File: src/rtl/fsm_core_pkg.sv
// -----------------------------------------------------------------------------
// fsm_core_pkg: FSM state encodings and pool defaults shared by the scheduler
// and the FPUs.  Rev 1.0
// -----------------------------------------------------------------------------
`default_nettype none

package fsm_core_pkg;

  localparam int DEF_NUM_PROC = 16;
  localparam int DEF_ID_W     = 4;
  localparam int DEF_MAX_FORK = 4;

  localparam logic [2:0] ST_INIT  = 3'd0;
  localparam logic [2:0] ST_IDLE  = 3'd1;
  localparam logic [2:0] ST_ARB   = 3'd2;
  localparam logic [2:0] ST_HOLD  = 3'd3;
  localparam logic [2:0] ST_ALLOC = 3'd4;
  localparam logic [2:0] ST_GRANT = 3'd5;

  // Child counts above the per-grant limit are clipped, not rejected.
  function automatic logic [3:0] sat_need(input logic [3:0] cnt, input logic [3:0] max_fork);
    return (cnt > max_fork) ? max_fork : cnt;
  endfunction

endpackage

`default_nettype wire

File: src/rtl/pid_free_fifo.sv
// -----------------------------------------------------------------------------
// pid_free_fifo: free process-ID FIFO with push/pop, occupancy and init port.
// Rev 1.0
// -----------------------------------------------------------------------------
`default_nettype none

module pid_free_fifo #(
  parameter int NUM_PROC = 16,
  parameter int ID_W     = 4
) (
  input  logic            clk,
  input  logic            reset_n,
  input  logic            init_we_i,
  input  logic [ID_W-1:0] init_addr_i,
  input  logic [ID_W-1:0] init_data_i,
  input  logic            init_fill_i,
  input  logic            push_i,
  input  logic [ID_W-1:0] push_data_i,
  input  logic            pop_i,
  output logic [ID_W-1:0] pop_data_o,
  output logic [ID_W:0]   count_o,
  output logic            full_o
);

  logic [ID_W-1:0] mem_q [NUM_PROC];
  logic [ID_W-1:0] head_q, head_d;
  logic [ID_W-1:0] tail_q, tail_d;
  logic [ID_W:0]   count_q, count_d;
  logic            push_ok;
  logic            pop_ok;

  assign full_o     = (count_q == (ID_W+1)'(NUM_PROC));
  assign push_ok    = push_i && !full_o;
  assign pop_ok     = pop_i && (count_q != '0);
  assign pop_data_o = mem_q[head_q];
  assign count_o    = count_q;

  // Pointers wrap on their own; count_q alone tells full from empty.
  always_comb begin
    head_d  = head_q + ID_W'(pop_ok);
    tail_d  = tail_q + ID_W'(push_ok);
    count_d = count_q + (ID_W+1)'(push_ok) - (ID_W+1)'(pop_ok);
    if (init_fill_i) begin
      head_d  = '0;
      tail_d  = '0;
      count_d = (ID_W+1)'(NUM_PROC);
    end
  end

  always_ff @(posedge clk) begin
    if (init_we_i) begin
      mem_q[init_addr_i] <= init_data_i;
    end else if (push_ok) begin
      mem_q[tail_q] <= push_data_i;
    end
  end

  always_ff @(posedge clk or negedge reset_n) begin
    if (!reset_n) begin
      head_q  <= '0;
      tail_q  <= '0;
      count_q <= '0;
    end else begin
      head_q  <= head_d;
      tail_q  <= tail_d;
      count_q <= count_d;
    end
  end

endmodule

`default_nettype wire

File: src/rtl/fork_scheduler.sv
// -----------------------------------------------------------------------------
// fork_scheduler: round-robin fork arbiter and process-ID allocator.
// Optional FORK_SCHED_STATS_EN adds grant / hold-cycle counters.  Rev 1.0
// -----------------------------------------------------------------------------
`default_nettype none

module fork_scheduler
  import fsm_core_pkg::*;
#(
  parameter int NUM_FPU  = 4,
  parameter int NUM_PROC = DEF_NUM_PROC,
  parameter int ID_W     = DEF_ID_W,
  parameter int MAX_FORK = DEF_MAX_FORK
) (
  input  logic                     clk,
  input  logic                     reset_n,
  input  logic [NUM_FPU-1:0]       fork_req,
  input  logic [NUM_FPU*4-1:0]     fork_count,
  output logic [NUM_FPU-1:0]       fork_grant,
  output logic [MAX_FORK*ID_W-1:0] grant_ids,
  output logic [3:0]               grant_count,
  input  logic                     release_valid,
  input  logic [ID_W-1:0]          release_id,
  output logic                     init_done,
  output logic [ID_W:0]            free_count,
  output logic                     err_overflow,
  output logic                     busy
`ifdef FORK_SCHED_STATS_EN
  ,
  output logic [31:0]              stat_grants,
  output logic [31:0]              stat_hold_cycles
`endif
);

  localparam int SEL_W = (NUM_FPU > 1) ? $clog2(NUM_FPU) : 1;

  logic [2:0]               state_q, state_d;
  logic [SEL_W-1:0]         rr_q, rr_d;
  logic [SEL_W-1:0]         sel_q, sel_d;
  logic [3:0]               need_q, need_d;
  logic [3:0]               k_q, k_d;
  logic [ID_W-1:0]          init_cnt_q, init_cnt_d;
  logic [MAX_FORK*ID_W-1:0] ids_q, ids_d;
  logic                     init_done_q, init_done_d;
  logic                     err_q, err_d;
  logic                     busy_q;

  logic                     arb_found;
  logic [SEL_W-1:0]         arb_sel;
  logic [3:0]               arb_cnt;
  logic [3:0]               arb_need;
  logic                     hi_found;
  logic [SEL_W-1:0]         hi_sel;

  logic                     fifo_init_we;
  logic                     fifo_init_fill;
  logic                     fifo_push;
  logic                     fifo_pop;
  logic                     fifo_full;
  logic [ID_W-1:0]          fifo_pop_data;
  logic [ID_W:0]            fifo_count;

  pid_free_fifo #(
    .NUM_PROC (NUM_PROC),
    .ID_W     (ID_W)
  ) u_free_fifo (
    .clk         (clk),
    .reset_n     (reset_n),
    .init_we_i   (fifo_init_we),
    .init_addr_i (init_cnt_q),
    .init_data_i (init_cnt_q),
    .init_fill_i (fifo_init_fill),
    .push_i      (fifo_push),
    .push_data_i (release_id),
    .pop_i       (fifo_pop),
    .pop_data_o  (fifo_pop_data),
    .count_o     (fifo_count),
    .full_o      (fifo_full)
  );

  assign fifo_push = release_valid && (state_q != ST_INIT);
  assign err_d     = err_q | (fifo_push & fifo_full);

  // Lowest requester at/above rr_q wins; otherwise wrap to the lowest overall.
  always_comb begin
    arb_found = 1'b0;
    arb_sel   = '0;
    hi_found  = 1'b0;
    hi_sel    = '0;
    arb_cnt   = '0;
    for (int j = NUM_FPU - 1; j >= 0; j--) begin
      if (fork_req[j]) begin
        arb_found = 1'b1;
        arb_sel   = SEL_W'(j);
        if (j >= int'(rr_q)) begin
          hi_found = 1'b1;
          hi_sel   = SEL_W'(j);
        end
      end
    end
    if (hi_found) arb_sel = hi_sel;
    for (int j = 0; j < NUM_FPU; j++) begin
      if (arb_sel == SEL_W'(j)) arb_cnt = fork_count[j*4 +: 4];
    end
    arb_need = sat_need(arb_cnt, 4'(MAX_FORK));
  end

  always_comb begin
    state_d        = state_q;
    rr_d           = rr_q;
    sel_d          = sel_q;
    need_d         = need_q;
    k_d            = k_q;
    init_cnt_d     = init_cnt_q;
    ids_d          = ids_q;
    init_done_d    = init_done_q;
    fifo_init_we   = 1'b0;
    fifo_init_fill = 1'b0;
    fifo_pop       = 1'b0;
    case (state_q)
      ST_INIT: begin
        fifo_init_we = 1'b1;
        init_cnt_d   = init_cnt_q + 1'b1;
        if (init_cnt_q == ID_W'(NUM_PROC - 1)) begin
          fifo_init_fill = 1'b1;
          init_done_d    = 1'b1;
          state_d        = ST_IDLE;
        end
      end
      ST_IDLE: begin
        if (|fork_req) state_d = ST_ARB;
      end
      ST_ARB: begin
        ids_d = '0;
        k_d   = '0;
        if (!arb_found) begin
          state_d = ST_IDLE;
        end else begin
          sel_d  = arb_sel;
          need_d = arb_need;
          if (arb_need == 4'd0)                          state_d = ST_GRANT;
          else if (int'(arb_need) <= int'(fifo_count))   state_d = ST_ALLOC;
          else                                           state_d = ST_HOLD;
        end
      end
      // The selected requester keeps its claim so large forks cannot starve.
      ST_HOLD: begin
        if (!fork_req[sel_q])                         state_d = ST_IDLE;
        else if (int'(need_q) <= int'(fifo_count))    state_d = ST_ALLOC;
      end
      ST_ALLOC: begin
        fifo_pop = 1'b1;
        for (int k = 0; k < MAX_FORK; k++) begin
          if (k_q == 4'(k)) ids_d[k*ID_W +: ID_W] = fifo_pop_data;
        end
        k_d = k_q + 4'd1;
        if (k_q + 4'd1 == need_q) state_d = ST_GRANT;
      end
      ST_GRANT: begin
        rr_d    = SEL_W'((int'(sel_q) + 1) % NUM_FPU);
        state_d = ST_IDLE;
      end
      default: state_d = ST_INIT;
    endcase
  end

  always_ff @(posedge clk or negedge reset_n) begin
    if (!reset_n) begin
      state_q     <= ST_INIT;
      rr_q        <= '0;
      sel_q       <= '0;
      need_q      <= '0;
      k_q         <= '0;
      init_cnt_q  <= '0;
      ids_q       <= '0;
      init_done_q <= 1'b0;
      err_q       <= 1'b0;
      busy_q      <= 1'b0;
    end else begin
      state_q     <= state_d;
      rr_q        <= rr_d;
      sel_q       <= sel_d;
      need_q      <= need_d;
      k_q         <= k_d;
      init_cnt_q  <= init_cnt_d;
      ids_q       <= ids_d;
      init_done_q <= init_done_d;
      err_q       <= err_d;
      busy_q      <= (state_d != ST_IDLE);
    end
  end

  always_comb begin
    fork_grant = '0;
    if (state_q == ST_GRANT) fork_grant[sel_q] = 1'b1;
  end

  assign grant_ids    = (state_q == ST_GRANT) ? ids_q : '0;
  assign grant_count  = (state_q == ST_GRANT) ? need_q : 4'd0;
  assign init_done    = init_done_q;
  assign free_count   = fifo_count;
  assign err_overflow = err_q;
  assign busy         = busy_q;

`ifdef FORK_SCHED_STATS_EN
  logic [31:0] stat_grants_q;
  logic [31:0] stat_hold_q;

  always_ff @(posedge clk or negedge reset_n) begin
    if (!reset_n) begin
      stat_grants_q <= '0;
      stat_hold_q   <= '0;
    end else begin
      if (state_q == ST_GRANT && stat_grants_q != '1) stat_grants_q <= stat_grants_q + 32'd1;
      if (state_q == ST_HOLD && stat_hold_q != '1)    stat_hold_q   <= stat_hold_q + 32'd1;
    end
  end

  assign stat_grants      = stat_grants_q;
  assign stat_hold_cycles = stat_hold_q;
`endif

endmodule

`default_nettype wire

File: config.mk
export PLATFORM = ihp-sg13g2
export DESIGN_NAME = fork_scheduler
export DESIGN_NICKNAME = d
export VERILOG_FILES = /design/src/rtl/fsm_core_pkg.sv /design/src/rtl/pid_free_fifo.sv /design/src/rtl/fork_scheduler.sv
export SDC_FILE = /design/constraint.sdc
export NUM_CORES = 1
export LEC_CHECK = 0
export ABC_AREA = 1
export BUFFER_PORTS_ARGS = -buffer_cell sg13g2_buf_2
export CAP_MARGIN = 25
export CORE_ASPECT_RATIO = 1.5
export CORE_MARGIN = 22
export CORE_UTILIZATION = 40
export CTS_BUF_LIST = sg13g2_buf_4 sg13g2_buf_8 sg13g2_buf_16
export CTS_CLUSTER_SIZE = 5
export DETAILED_ROUTE_END_ITERATION = 6
export PLACE_DENSITY = 0.72
export REMOVE_ABC_BUFFERS = 1
export SLEW_MARGIN = 0
export SYNTH_ARGS = -nofsm -noshare
export SYNTH_HDL_FRONTEND = slang
export SYNTH_SLANG_ARGS = --single-unit
File: constraint.sdc
create_clock -name clk -period 1.2 [get_ports clk]
set_input_delay 0.12 -clock clk [delete_from_list [all_inputs] [get_ports clk]]
set_output_delay 0.12 -clock clk [all_outputs]
set_load 0.05 [all_outputs]
==> summary.md, run 1 <==
| Metric | Value |
|---|---|
| Run status | `finished with violations` |
| Failing checks | `max-fanout violations, negative setup slack` |
| DR DRC count | `0` |
| Worst EP required | `between 1000 and 1500 ps` |
| Clock Skew | `approximately 6.0 ps` |
| Metal3 wire len | `9160 microns` |
| Tightest Hold Check Type | `primary input to flop` |
| Core Footprint | `about 0.027 sq mm` |
| Share of layout cells above drive strength 1 | `0.309` |
| Commonest non-fill, non-tap cell in the layout | `buf_1` |
| Final Hold Viols | `0` |
| Post-Synthesis Cells | `757` |
| Distinct cells, synth | `32` |
| Ratio of final minimum period to clock period | `1.26` |
| Post-synth top area share | `0.503` |
| DP HPWL | `around 18000 microns` |
| Hold_ws | `approximately 65 ps` |
| Root Driver | `buf_8` |
| RR Endpoint | `u_free_fifo.count_o[4]$_DFF_PN0_` |
| Worst Tran Pin Value | `218 ps` |
| Synthesis Warnings | `1` |
| Per-cell routed wire length | `between 20 and 25 microns` |
| Reg2Reg Setup Slack | `-320 ps` |
| Number of global-route vias before repair | `slightly below 6k` |
| Pleak | `about 0.84 uW` |
| Final cell count without fillers | `approximately 1.1k` |
| Max-cap violations | `0` |
| Highest-count cells in the layout ignoring fill and taps | `135 x buf_1, 109 x o21ai_1, 106 x dfrbpq_1` |
| Die area | `~0.045 sq mm` |
| Final GP Congestion | `about 0.54` |
| Setup crit start | `state_q[2]$_DFF_PN0_` |
| CP Max Fanout | `3` |
| DRT Wirelength | `about 26000 microns` |
| Yosys reg bits | `~110` |
| DP Cell Count | `around 1.0k` |
| Max-fanout violation count | `1` |
| Finish-stage setup viols | `about 110` |
| Via count | `approximately 6.3k` |
| Cts bufs inserted | `49` |
| Maximum vdd drop | `approximately 27 mV` |
| Worst R2R Path Depth | `16` |
| IO Pins | `59` |
| R2R Path Start | `state_q[2]$_DFF_PN0_` |
| Initial antenna violation count | `0` |
| Wire length on Metal4 | `roughly 2000 microns` |
| CP Launch Type | `flop` |
| P&R area growth vs syn | `48.2%` |
| Post-synthesis sequential area ratio | `0.503` |
| PnR worst setup slack | `-316 ps` |
| Vias/cell | `between 5 and 6` |
| Tap cells | `0` |
| Pin count of the biggest net entering global routing | `17` |
| First-pass GRT wire length | `slightly below 40000 microns` |
| All-Layer GR Usage | `0.0757` |
| Nets@finish | `1147` |
| Worst setup EP type | `flop` |
| Clock transition at path regs | `~30 ps` |
| DRT iter0 DRCs | `400` |
| Mapped Area | `between 0.01 and 0.015 sq mm` |
| Post-placement worst setup slack | `-285 ps` |
| Setup TNS | `-19910 ps` |
| Crit path kind | `flop to flop` |
| Avg Synthesized Cell Area | `approximately 15 sq um` |
| Clock Sinks | `approximately 110` |
| CTS tree | `done` |
| PortBufs | `between 50 and 60` |
| Die X | `180 microns` |
| Worst setup path end | `u_free_fifo.count_o[4]$_DFF_PN0_` |
| RSZ-0062 raised after global routing | `true` |
| Area contributors post-synth | `dfrbpq_1 50%, o21ai_1 8.9%, nand2_1 7.3%, nand3_1 5.1%, nand2b_1 4.3%` |
| Normalized max-slew margin | `0.913` |
| Wire length on Metal2 | `roughly 15000 microns` |
| H-tree depth | `5` |
| Height of the die | `~250 microns` |
| First-pass detailed-route iteration total | `5` |
| ANT nets after route | `0` |
| Leading area contributor after synthesis | `dfrbpq_1` |
| Crit path DAT | `between 1500 and 2000 ps` |
| CTS Buffer Depth | `3` |
| Final global-route overflow total | `0` |
| Row Count | `53` |
| Starting density of the core | `0.408` |
| P per Cell Area | `1320 mW/mm^2` |
| Clk Latency, worst-skew pair | `between 300 and 400 ps` |
| Final Max Tran Viols | `0` |
| Fmax | `between 0.6 and 0.7 GHz` |
| N_diodes | `0` |
| Final Critical Period | `approximately 1500 ps` |
-- where the power goes --
group	internal [uW]	switching, uW
Clock	3980	1580
Combinational	3600	4530
Sequential	7440	604
Total	15000	6710
-- timing repair --
item | in CTS | in global routing
pin swaps | 30 | 41
endpoints found under the setup margin | 121 | 124
endpoints found under the hold margin | 6 | 0
setup buffers | 35 | 49
hold buffers | 1 | 0
gates resized for setup | 126 | 68
-- layout make-up --
cell class | instances | area, sq um
clock buffer | 49 | 1500
fill | 1317 | 10800
timing repair buffer | 277 | 3230
clock inverter | 14 | 76.2
multi-input combinational | 538 | 5130
sequential | 114 | 5600
inverter | 75 | 454
tie | 65 | 472
-- Yosys cell counts --
cell,instances
nand3_1,62
and3_1,1
nand2_2,30
dfrbpq_1,114
nor2b_1,5
nor2_1,66
inv_1,66
buf_8,1
nand3b_1,2
nand2_1,111
inv_4,1
and2_1,2
tiehi,1
o21ai_1,109
buf_2,2
nor2_2,15
nor3_2,3
nand2b_1,53
buf_16,1
or2_1,2
inv_2,8
buf_1,24
a21oi_1,32
nor3_1,17
xor2_1,4
xnor2_1,9
a21oi_2,9
tielo,1
a221oi_1,1
nand4_1,2
nand2b_2,2
a22oi_1,1
-- stage by stage --
step / instance area, sq um / power, uW / utilization
detailed placement: 13400 / 14900 / 0.491
global route: 16500 / 22900 / 0.605
floorplan: 11300 / 11900 / -
CTS: 15900 / 21000 / 0.585
finish: 16500 / 21700 / 0.605
global placement: 13400 / 14800 / 0.491
-- cell families (layout without fill, tap and decap cells) --
group	Yosys count	in the layout	synth area share
AND/OR/NAND/NOR	373	373	0.287
AO/OA/AOI/OAI	152	152	0.129
flip-flops	114	114	0.503
buffers and inverters	103	415	0.0621
XOR/XNOR	13	13	0.0170
other	2	65	0.00131
-- sequential cells by signal, indices dropped and copies added, names as in the netlist --
name / flops
u_free_fifo.mem_q: 64
ids_q: 16
u_free_fifo.count_o: 5
init_cnt_q: 4
k_q: 4
u_free_fifo.head_q: 4
u_free_fifo.tail_q: 4
need_q: 3
state_q: 3
rr_q: 2
sel_q: 2
busy: 1
err_overflow: 1
init_done: 1
-- metal layers --
metal,up-vias,track usage,share of wire
Metal5,-,0,0.0012
Metal4,6,0.00608,0.075
Metal3,244,0.0971,0.35
Metal2,2851,0.216,0.57
Metal1,3242,-,-
-- worst max-delay path, cell delays in order (launching register included) --
cell      delay, ps
dfrbpq_2        200
buf_8            80
inv_4            20
nor3_2          110
inv_2            50
a21oi_2          80
inv_2            40
nor2_2          100
xnor2_1         140
nand2_2          80
inv_2            40
a21oi_2          40
nor2_2           70
inv_2            40
o21ai_1         130
a21oi_1         100
o21ai_1          50
-- how the worst min path moves through the flow --
stage / start / end / slack [ps] / cells after the start
floorplan: reset_n / busy$_DFF_PN0_ / 220 / 0
global placement: init_cnt_q[1]$_DFFE_PN0P_ / init_cnt_q[1]$_DFFE_PN0P_ / 270 / 1
detailed placement: init_cnt_q[1]$_DFFE_PN0P_ / init_cnt_q[1]$_DFFE_PN0P_ / 270 / 1
CTS: release_valid / err_overflow$_DFF_PN0_ / 30 / 4
global route: release_valid / err_overflow$_DFF_PN0_ / 60 / 4
finish: release_valid / err_overflow$_DFF_PN0_ / 70 / 4
Note: power is estimated with default switching activity, not from simulation.
==> inputs of run 2 (changes only) <==
==> constraint.sdc (replaced) <==
create_clock -name clk -period 1.2 [get_ports clk]
set_input_delay 0.06 -clock clk [delete_from_list [all_inputs] [get_ports clk]]
set_output_delay 0.06 -clock clk [all_outputs]
set_load 0.05 [all_outputs]
==> run 2 against run 1 <==
- the flow still finishes with violations (max-fanout violations, negative setup slack)
- sequential power barely moved
- global-route usage rose by 0.23 points
- flip-flop and latch count did not move
- cell count fell by 1.3%
- register-to-register slack barely moved
- clock skew rose by 3.8 ps
- clock-buffer cell count did not move
- die area did not move
- non-clock buffer count fell by 15
- via count fell by 0.54%
- fmax rose by 0.37%
- largest cell class unchanged
- clock power barely moved
==> summary.md, run 2 (same netlist as run 1, synthesis figures left out) <==
| Metric | Value |
|---|---|
| Clock Skew | `9.78 ps (+3.78 ps)` |
| DR DRC count | `0 (unchanged)` |
| Share of layout cells above drive strength 1 | `0.314 (+0.00505)` |
| Die area | `0.0447 sq mm (unchanged)` |
| Core Footprint | `0.0272 sq mm (unchanged)` |
| Cts bufs inserted | `49 (unchanged)` |
| Top reg by flops | `u_free_fifo.mem_q` |
| Starting density of the core | `0.408 (unchanged)` |
| Final GP Congestion | `0.537 (-0.30%)` |
| PortBufs | `57 (unchanged)` |
| Row Count | `53 (unchanged)` |
| Final Max Tran Viols | `0 (unchanged)` |
| Root Driver | `buf_8` |
| P&R area growth vs syn | `47.9%` |
| Clock transition at path regs | `30 ps (about the same)` |
| Clock Sinks | `114 (unchanged)` |
| Run status | `finished with violations` |
| CTS Buffer Depth | `3 (unchanged)` |
| Final global-route overflow total | `0 (unchanged)` |
| Maximum vdd drop | `38.3 mV (+43%)` |
| Nets@finish | `1132 (-1.3%)` |
| Per-cell routed wire length | `24.2 microns (+5.1%)` |
| DP HPWL | `17700 microns (+0.64%)` |
| Final Hold Viols | `0 (unchanged)` |
| Tightest Hold Check Type | `primary input to flop` |
| Commonest non-fill, non-tap cell in the layout | `buf_1` |
| Post-layout util | `0.603 (-0.00153)` |
| Highest-count cells in the layout ignoring fill and taps | `126 x buf_1, 109 x o21ai_1, 109 x dfrbpq_1` |
| DP Area | `0.0132 sq mm (-1.1%)` |
| Final Critical Period | `1510 ps (-5.62 ps)` |
| Ratio of final minimum period to clock period | `1.26 (-0.00469)` |
| CTS tree | `done` |
| Initial antenna violation count | `0 (unchanged)` |
| H-tree depth | `5 (unchanged)` |
| Largest register FFs | `64 (unchanged)` |
| Hold_ws | `16.5 ps (-48.6 ps)` |
| Crit path buffers/inverters | `7 (+1)` |
| Post-placement worst setup slack | `-319 ps (-34.2 ps)` |
| Fmax | `0.662 GHz (+0.37%)` |
| DRT Wirelength | `27000 microns (+3.7%)` |
| CP top delay family | `buffers and inverters` |
| CP Launch Type | `flop` |
| Vias/cell | `5.65 (+0.80%)` |
| Height of the die | `248 microns (unchanged)` |
| Cells along the critical path | `buf_8 -> inv_8 -> nor3_2 -> inv_2 -> a21oi_2 -> inv_2 -> nor2_2 -> xnor2_1 -> nand2_2 -> inv_2 -> a21oi_2 -> nor2_2 -> inv_2 -> o21ai_1 -> buf_1 -> o21ai_1` |
| Worst Tran Pin Value | `267 ps (+48.7 ps)` |
| Worst setup EP type | `flop` |
| N_diodes | `0 (unchanged)` |
| Crit path DAT | `1750 ps (about the same)` |
| IO Pins | `59 (unchanged)` |
| CP Max Fanout | `3 (unchanged)` |
| Pin count of the biggest net entering global routing | `17 (unchanged)` |
| Die X | `180 microns (unchanged)` |
| Crit path kind | `flop to flop` |
| Via count | `6309 (-0.54%)` |
| Pleak | `0.844 uW (+0.92%)` |
| Worst EP required | `1440 ps (about the same)` |
| Failing checks | `max-fanout violations, negative setup slack` |
| PnR worst setup slack | `-310 ps (+5.62 ps)` |
| Clk Latency, worst-skew pair | `360 ps (about the same)` |
| First-pass GRT wire length | `39900 microns (+2.8%)` |
| Slowest stage delay, CP | `200 ps (about the same)` |
| First-pass detailed-route iteration total | `5 (unchanged)` |
| Max-cap violations | `0 (unchanged)` |
| Tap cells | `0 (unchanged)` |
| DRT iter0 DRCs | `562 (+41%)` |
| Max-fanout violation count | `1 (unchanged)` |
| CP max stage cell | `dfrbpq_2` |
| Number of global-route vias before repair | `5884 (-0.15%)` |
| Normalized max-slew margin | `0.894 (-0.0194)` |
| P per Cell Area | `1340 mW/mm^2 (+1.5%)` |
| Fin area | `0.0164 sq mm (-0.25%)` |
| Finish-stage setup viols | `114 (+2.7%)` |
| RSZ-0062 raised after global routing | `true` |
| All-Layer GR Usage | `0.0781 (+0.00234)` |
| CP most frequent cell | `inv_2` |
| ANT nets after route | `0 (unchanged)` |
## run 2: changes by cell type in the layout (fill, tap and decap cells not counted), sizes merged
cell and change:
buf -15
## run 2: worst min-delay path, stage by stage
cell	delay (ps)
buf_2	60
a21oi_2	70
buf_8	90
o21ai_1	60
## run 2: final cells by class
type | count | area (sq um)
Sequential cell | 114 | 5590
Clock buffer | 49 | 1500
Tie cell | 65 | 472
Fill cell | 1287 | 10800
Timing Repair Buffer | 262 | 3120
Inverter | 75 | 461
Multi-Input combinational cell | 538 | 5200
Clock inverter | 14 | 76.2
## run 2: power breakdown
group | switching [uW] | internal, uW
sequential | 631 | 7430
clock | 1570 | 3980
combinational | 4690 | 3690
total | 6890 | 15100
## run 2: routing by layer
metal,routed length (microns),track usage,vias up
Metal2,15500,0.230,2799
Metal1,-,-,3196
Metal5,38,0,-
Metal3,9220,0.0956,309
Metal4,2250,0.00486,5
## run 2: per-stage QoR
stage | std cells | setup TNS (ps) | total power [uW]
3_5_place_dp | 998 | -16860 | 14800
3_3_place_gp | 998 | -12500 | 14600
2_1_floorplan | 792 | -25840 | 11900
6_report | 1117 | -23650 | 22000
5_1_grt | 1117 | -36230 | 23100
4_1_cts | 1104 | -16180 | 21100
## run 2: final timing paths
kind	start	end	slack [ps]	cells after the start
min in group asynchronous	reset_n	ids_q[4]$_DFFE_PN0P_	320	2
worst min-delay path	release_id[3]	u_free_fifo.mem_q[8][3]$_DFFE_PP_	20	4
max in group asynchronous	reset_n	need_q[0]$_DFFE_PN0P_	540	3
worst min register to register	init_cnt_q[3]$_DFFE_PN0P_	init_cnt_q[3]$_DFFE_PN0P_	280	1
worst max register to register	state_q[2]$_DFF_PN0_	u_free_fifo.count_o[4]$_DFF_PN0_	-310	16
worst max-delay path	state_q[2]$_DFF_PN0_	u_free_fifo.count_o[4]$_DFF_PN0_	-310	16
## run 2: timing repair
| action | in CTS | in global routing |
|---|---|---|
| setup buffers | 47 | 37 |
| resized for setup | 143 | 68 |
| hold endpoints to repair | 2 | 0 |
| hold buffers | 1 | 0 |
| pin swaps | 51 | 55 |
| endpoints found under the setup margin | 121 | 126 |
==> inputs of run 3 (changes only) <==
--- a/config.mk
+++ b/config.mk
@@ -14,7 +14,7 @@
 export CTS_BUF_LIST = sg13g2_buf_4 sg13g2_buf_8 sg13g2_buf_16
 export CTS_CLUSTER_SIZE = 5
 export DETAILED_ROUTE_END_ITERATION = 6
-export PLACE_DENSITY = 0.72
+export PLACE_DENSITY = 0.7
 export REMOVE_ABC_BUFFERS = 1
 export SLEW_MARGIN = 0
 export SYNTH_ARGS = -nofsm -noshare
==> constraint.sdc (replaced) <==
create_clock -name clk -period 1.85 [get_ports clk]
set_input_delay 0.0925 -clock clk [delete_from_list [all_inputs] [get_ports clk]]
set_output_delay 0.0925 -clock clk [all_outputs]
set_load 0.05 [all_outputs]
==> run 3 against run 2 <==
- the flow finishes with violations (max-fanout violations)
- global-route usage down 1.1 points
- setup slack gained 490 ps
- clock skew down 0.67 ps
- via count is 13% lower
- hold slack gained 33 ps
- wire length decreased by 20%
- critical path type is now flop to output pin
- largest cell class unchanged
- highest routed layer is now Metal4
==> summary.md, run 3 (same netlist as run 1, synthesis figures left out) <==
| Metric | Value |
|---|---|
| Run status | `finished with violations` |
| Failing checks | `max-fanout violations` |
| Final Max Tran Viols | `0 (unchanged)` |
| P&R area growth vs syn | `24.2%` |
| DRT iter0 DRCs | `271 (-52%)` |
| Maximum vdd drop | `13.5 mV (-65%)` |
| CP Max Fanout | `8 (+5)` |
| Top reg by flops | `u_free_fifo.mem_q` |
| Height of the die | `248 microns (unchanged)` |
| Tightest Hold Check Type | `primary input to flop` |
| Finish-stage setup viols | `0 (-100%)` |
| Number of global-route vias before repair | `5247 (-11%)` |
| DP HPWL | `16500 microns (-6.9%)` |
| IO Pins | `59 (unchanged)` |
| Wire length on Metal2 | `12200 microns (-21%)` |
| Metal3 wire len | `8590 microns (-6.8%)` |
| Metal2 Use GR | `0.187 (-0.0432)` |
| R2R Path Start | `u_free_fifo.count_o[0]$_DFF_PN0_` |
| Crit path DAT | `1580 ps (-170 ps)` |
| Post-layout util | `0.507 (-0.0967)` |
| Worst R2R Path Depth | `10 (-6)` |
| CTS Buffer Depth | `3 (unchanged)` |
| Core Footprint | `0.0272 sq mm (unchanged)` |
| Wire length on Metal4 | `904 microns (-60%)` |
| Fmax | `around 0.6 GHz` |
| H-tree depth | `5 (unchanged)` |
| Hold Crit Depth | `3 (-1)` |
| Highest-count cells in the layout ignoring fill and taps | `114 x dfrbpq_1, 111 x nand2_1, 109 x o21ai_1` |
| First-pass detailed-route iteration total | `4 (-1)` |
| All-Layer GR Usage | `0.0670 (-0.0110)` |
| Max-fanout violation count | `1 (unchanged)` |
| Via count | `5474 (-13%)` |
| Clock transition at path regs | `20 ps (about the same)` |
| Top Usage Layer GRT | `Metal2` |
| Worst Tran Pin Value | `281 ps (+14.3 ps)` |
| Metal3 usage | `0.0924 (-0.00313)` |
| Pleak | `0.923 uW (+9.4%)` |
| Clock Skew | `9.11 ps (-0.665 ps)` |
| Tap cells | `0 (unchanged)` |
| RR Endpoint | `u_free_fifo.mem_q[3][1]$_DFFE_PP_` |
| Largest register FFs | `64 (unchanged)` |
| Cts bufs inserted | `49 (unchanged)` |
| Share of layout cells above drive strength 1 | `0.182 (-0.132)` |
| Pin count of the biggest net entering global routing | `17 (unchanged)` |
| Die X | `180 microns (unchanged)` |
| Commonest non-fill, non-tap cell in the layout | `dfrbpq_1` |
| Max-cap violations | `0 (unchanged)` |
| Row Count | `53 (unchanged)` |
| DRT Wirelength | `21700 microns (-20%)` |
| Final GP Congestion | `0.536 (-0.20%)` |
| Worst setup EP type | `output pin` |
| PnR worst setup slack | `181 ps (+491 ps)` |
| Die area | `0.0447 sq mm (unchanged)` |
| ANT nets after route | `0 (unchanged)` |
| CP Launch Type | `flop` |
| Ratio of final minimum period to clock period | `0.902` |
| RSZ-0062 raised after global routing | `false` |
| Final Critical Period | `about 1700 ps` |
| Reg2Reg Setup Slack | `200 ps (+510 ps)` |
| DR DRC count | `0 (unchanged)` |
| Final Hold Viols | `0 (unchanged)` |
| WHS Endpoint | `u_free_fifo.mem_q[15][3]$_DFFE_PP_` |
| Nets@finish | `977 (-14%)` |
| Setup TNS | `0 ps (+23650 ps)` |
| Worst hold start | `release_id[3]` |
| Final global-route overflow total | `0 (unchanged)` |
| Root Driver | `buf_8` |
| Post-placement worst setup slack | `189 ps (+509 ps)` |
| CTS tree | `done` |
| First-pass GRT wire length | `34300 microns (-14%)` |
| Worst EP required | `1760 ps (+320 ps)` |
| Clk Latency, worst-skew pair | `370 ps (about the same)` |
| Crit path kind | `flop to output pin` |
| N_diodes | `0 (unchanged)` |
| Per-cell routed wire length | `22.6 microns (-6.8%)` |
| P per Cell Area | `901 mW/mm^2 (-33%)` |
| Metal4 GRT Util | `0.00101 (-0.00385)` |
| Initial antenna violation count | `0 (unchanged)` |
| PortBufs | `57 (unchanged)` |
| Vias/cell | `5.69 (+0.74%)` |
| Normalized max-slew margin | `0.888 (-0.00571)` |
| Total power | `12400 uW (-43%)` |
| Clock Sinks | `114 (unchanged)` |
| Starting density of the core | `0.408 (unchanged)` |
==> run 3: changes by cell type in the layout (fill, tap and decap cells not counted), sizes merged <==
cell,previous run,this run
buf,310,154
dlygate4sd3,1,2
==> run 3: layer usage <==
metal / vias to the layer above / part of all wire
Metal1: 2886 / -
Metal2: 2470 / 0.56
Metal3: 118 / 0.40
Metal4: 0 / 0.042
Metal5: - / 0
==> run 3: worst max-delay path by stage <==
stage                                      from                           endpoint  slack, ps  cells past startpoint
6_report                   state_q[0]$_DFF_PN0_                      fork_grant[1]        180                      6
5_1_grt                    state_q[0]$_DFF_PN0_                       grant_ids[0]         30                      6
4_1_cts                    state_q[0]$_DFF_PN0_                       grant_ids[0]        140                      6
3_5_place_dp   u_free_fifo.count_o[2]$_DFF_PN0_  u_free_fifo.mem_q[3][1]$_DFFE_PP_        190                     10
3_3_place_gp   u_free_fifo.count_o[2]$_DFF_PN0_  u_free_fifo.mem_q[3][3]$_DFFE_PP_        230                     10
2_1_floorplan   u_free_fifo.head_q[2]$_DFF_PN0_               ids_q[0]$_DFFE_PN0P_        240                      8
==> run 3: power breakdown <==
group / internal [uW] / switching [uW] / total (uW)
clock network: 2580 / 1020 / 3600
registers: 4810 / 403 / 5210
logic: 1250 / 2360 / 3610
total: 8640 / 3780 / 12400
==> run 3: worst max-delay path, stage by stage, from the launching register on <==
cell and delay, ps:
dfrbpq_1 230, inv_1 80, nor3_1 230, inv_1 220, buf_1 180, nor2b_1 100, buf_2 170
==> run 3: per-stage QoR <==
stage / cells / cell area [sq um] / hold WS, ps
final: 962 / 13800 / 49.9
after CTS: 961 / 13800 / 37.2
after global placement: 896 / 12200 / 272
after floorplan: 792 / 11300 / 190
after global routing: 962 / 13800 / 46.6
after detailed placement: 896 / 12200 / 278
==> run 3: timing repair <==
action | CTS | global route
hold endpoints to repair | 3 | 0
setup endpoints to repair | 0 | 1
hold buffers | 2 | 0
setup buffers | 0 | 1
resized for setup | 0 | 0
==> run 3: area by class of cell <==
type	count	area, sq um
sequential	114	5580
fill	1594	13400
clock buffer	49	1500
inverter	75	428
timing repair buffer	107	905
multi-input combinational	538	4820
clock inverter	14	76.2
tie	65	472
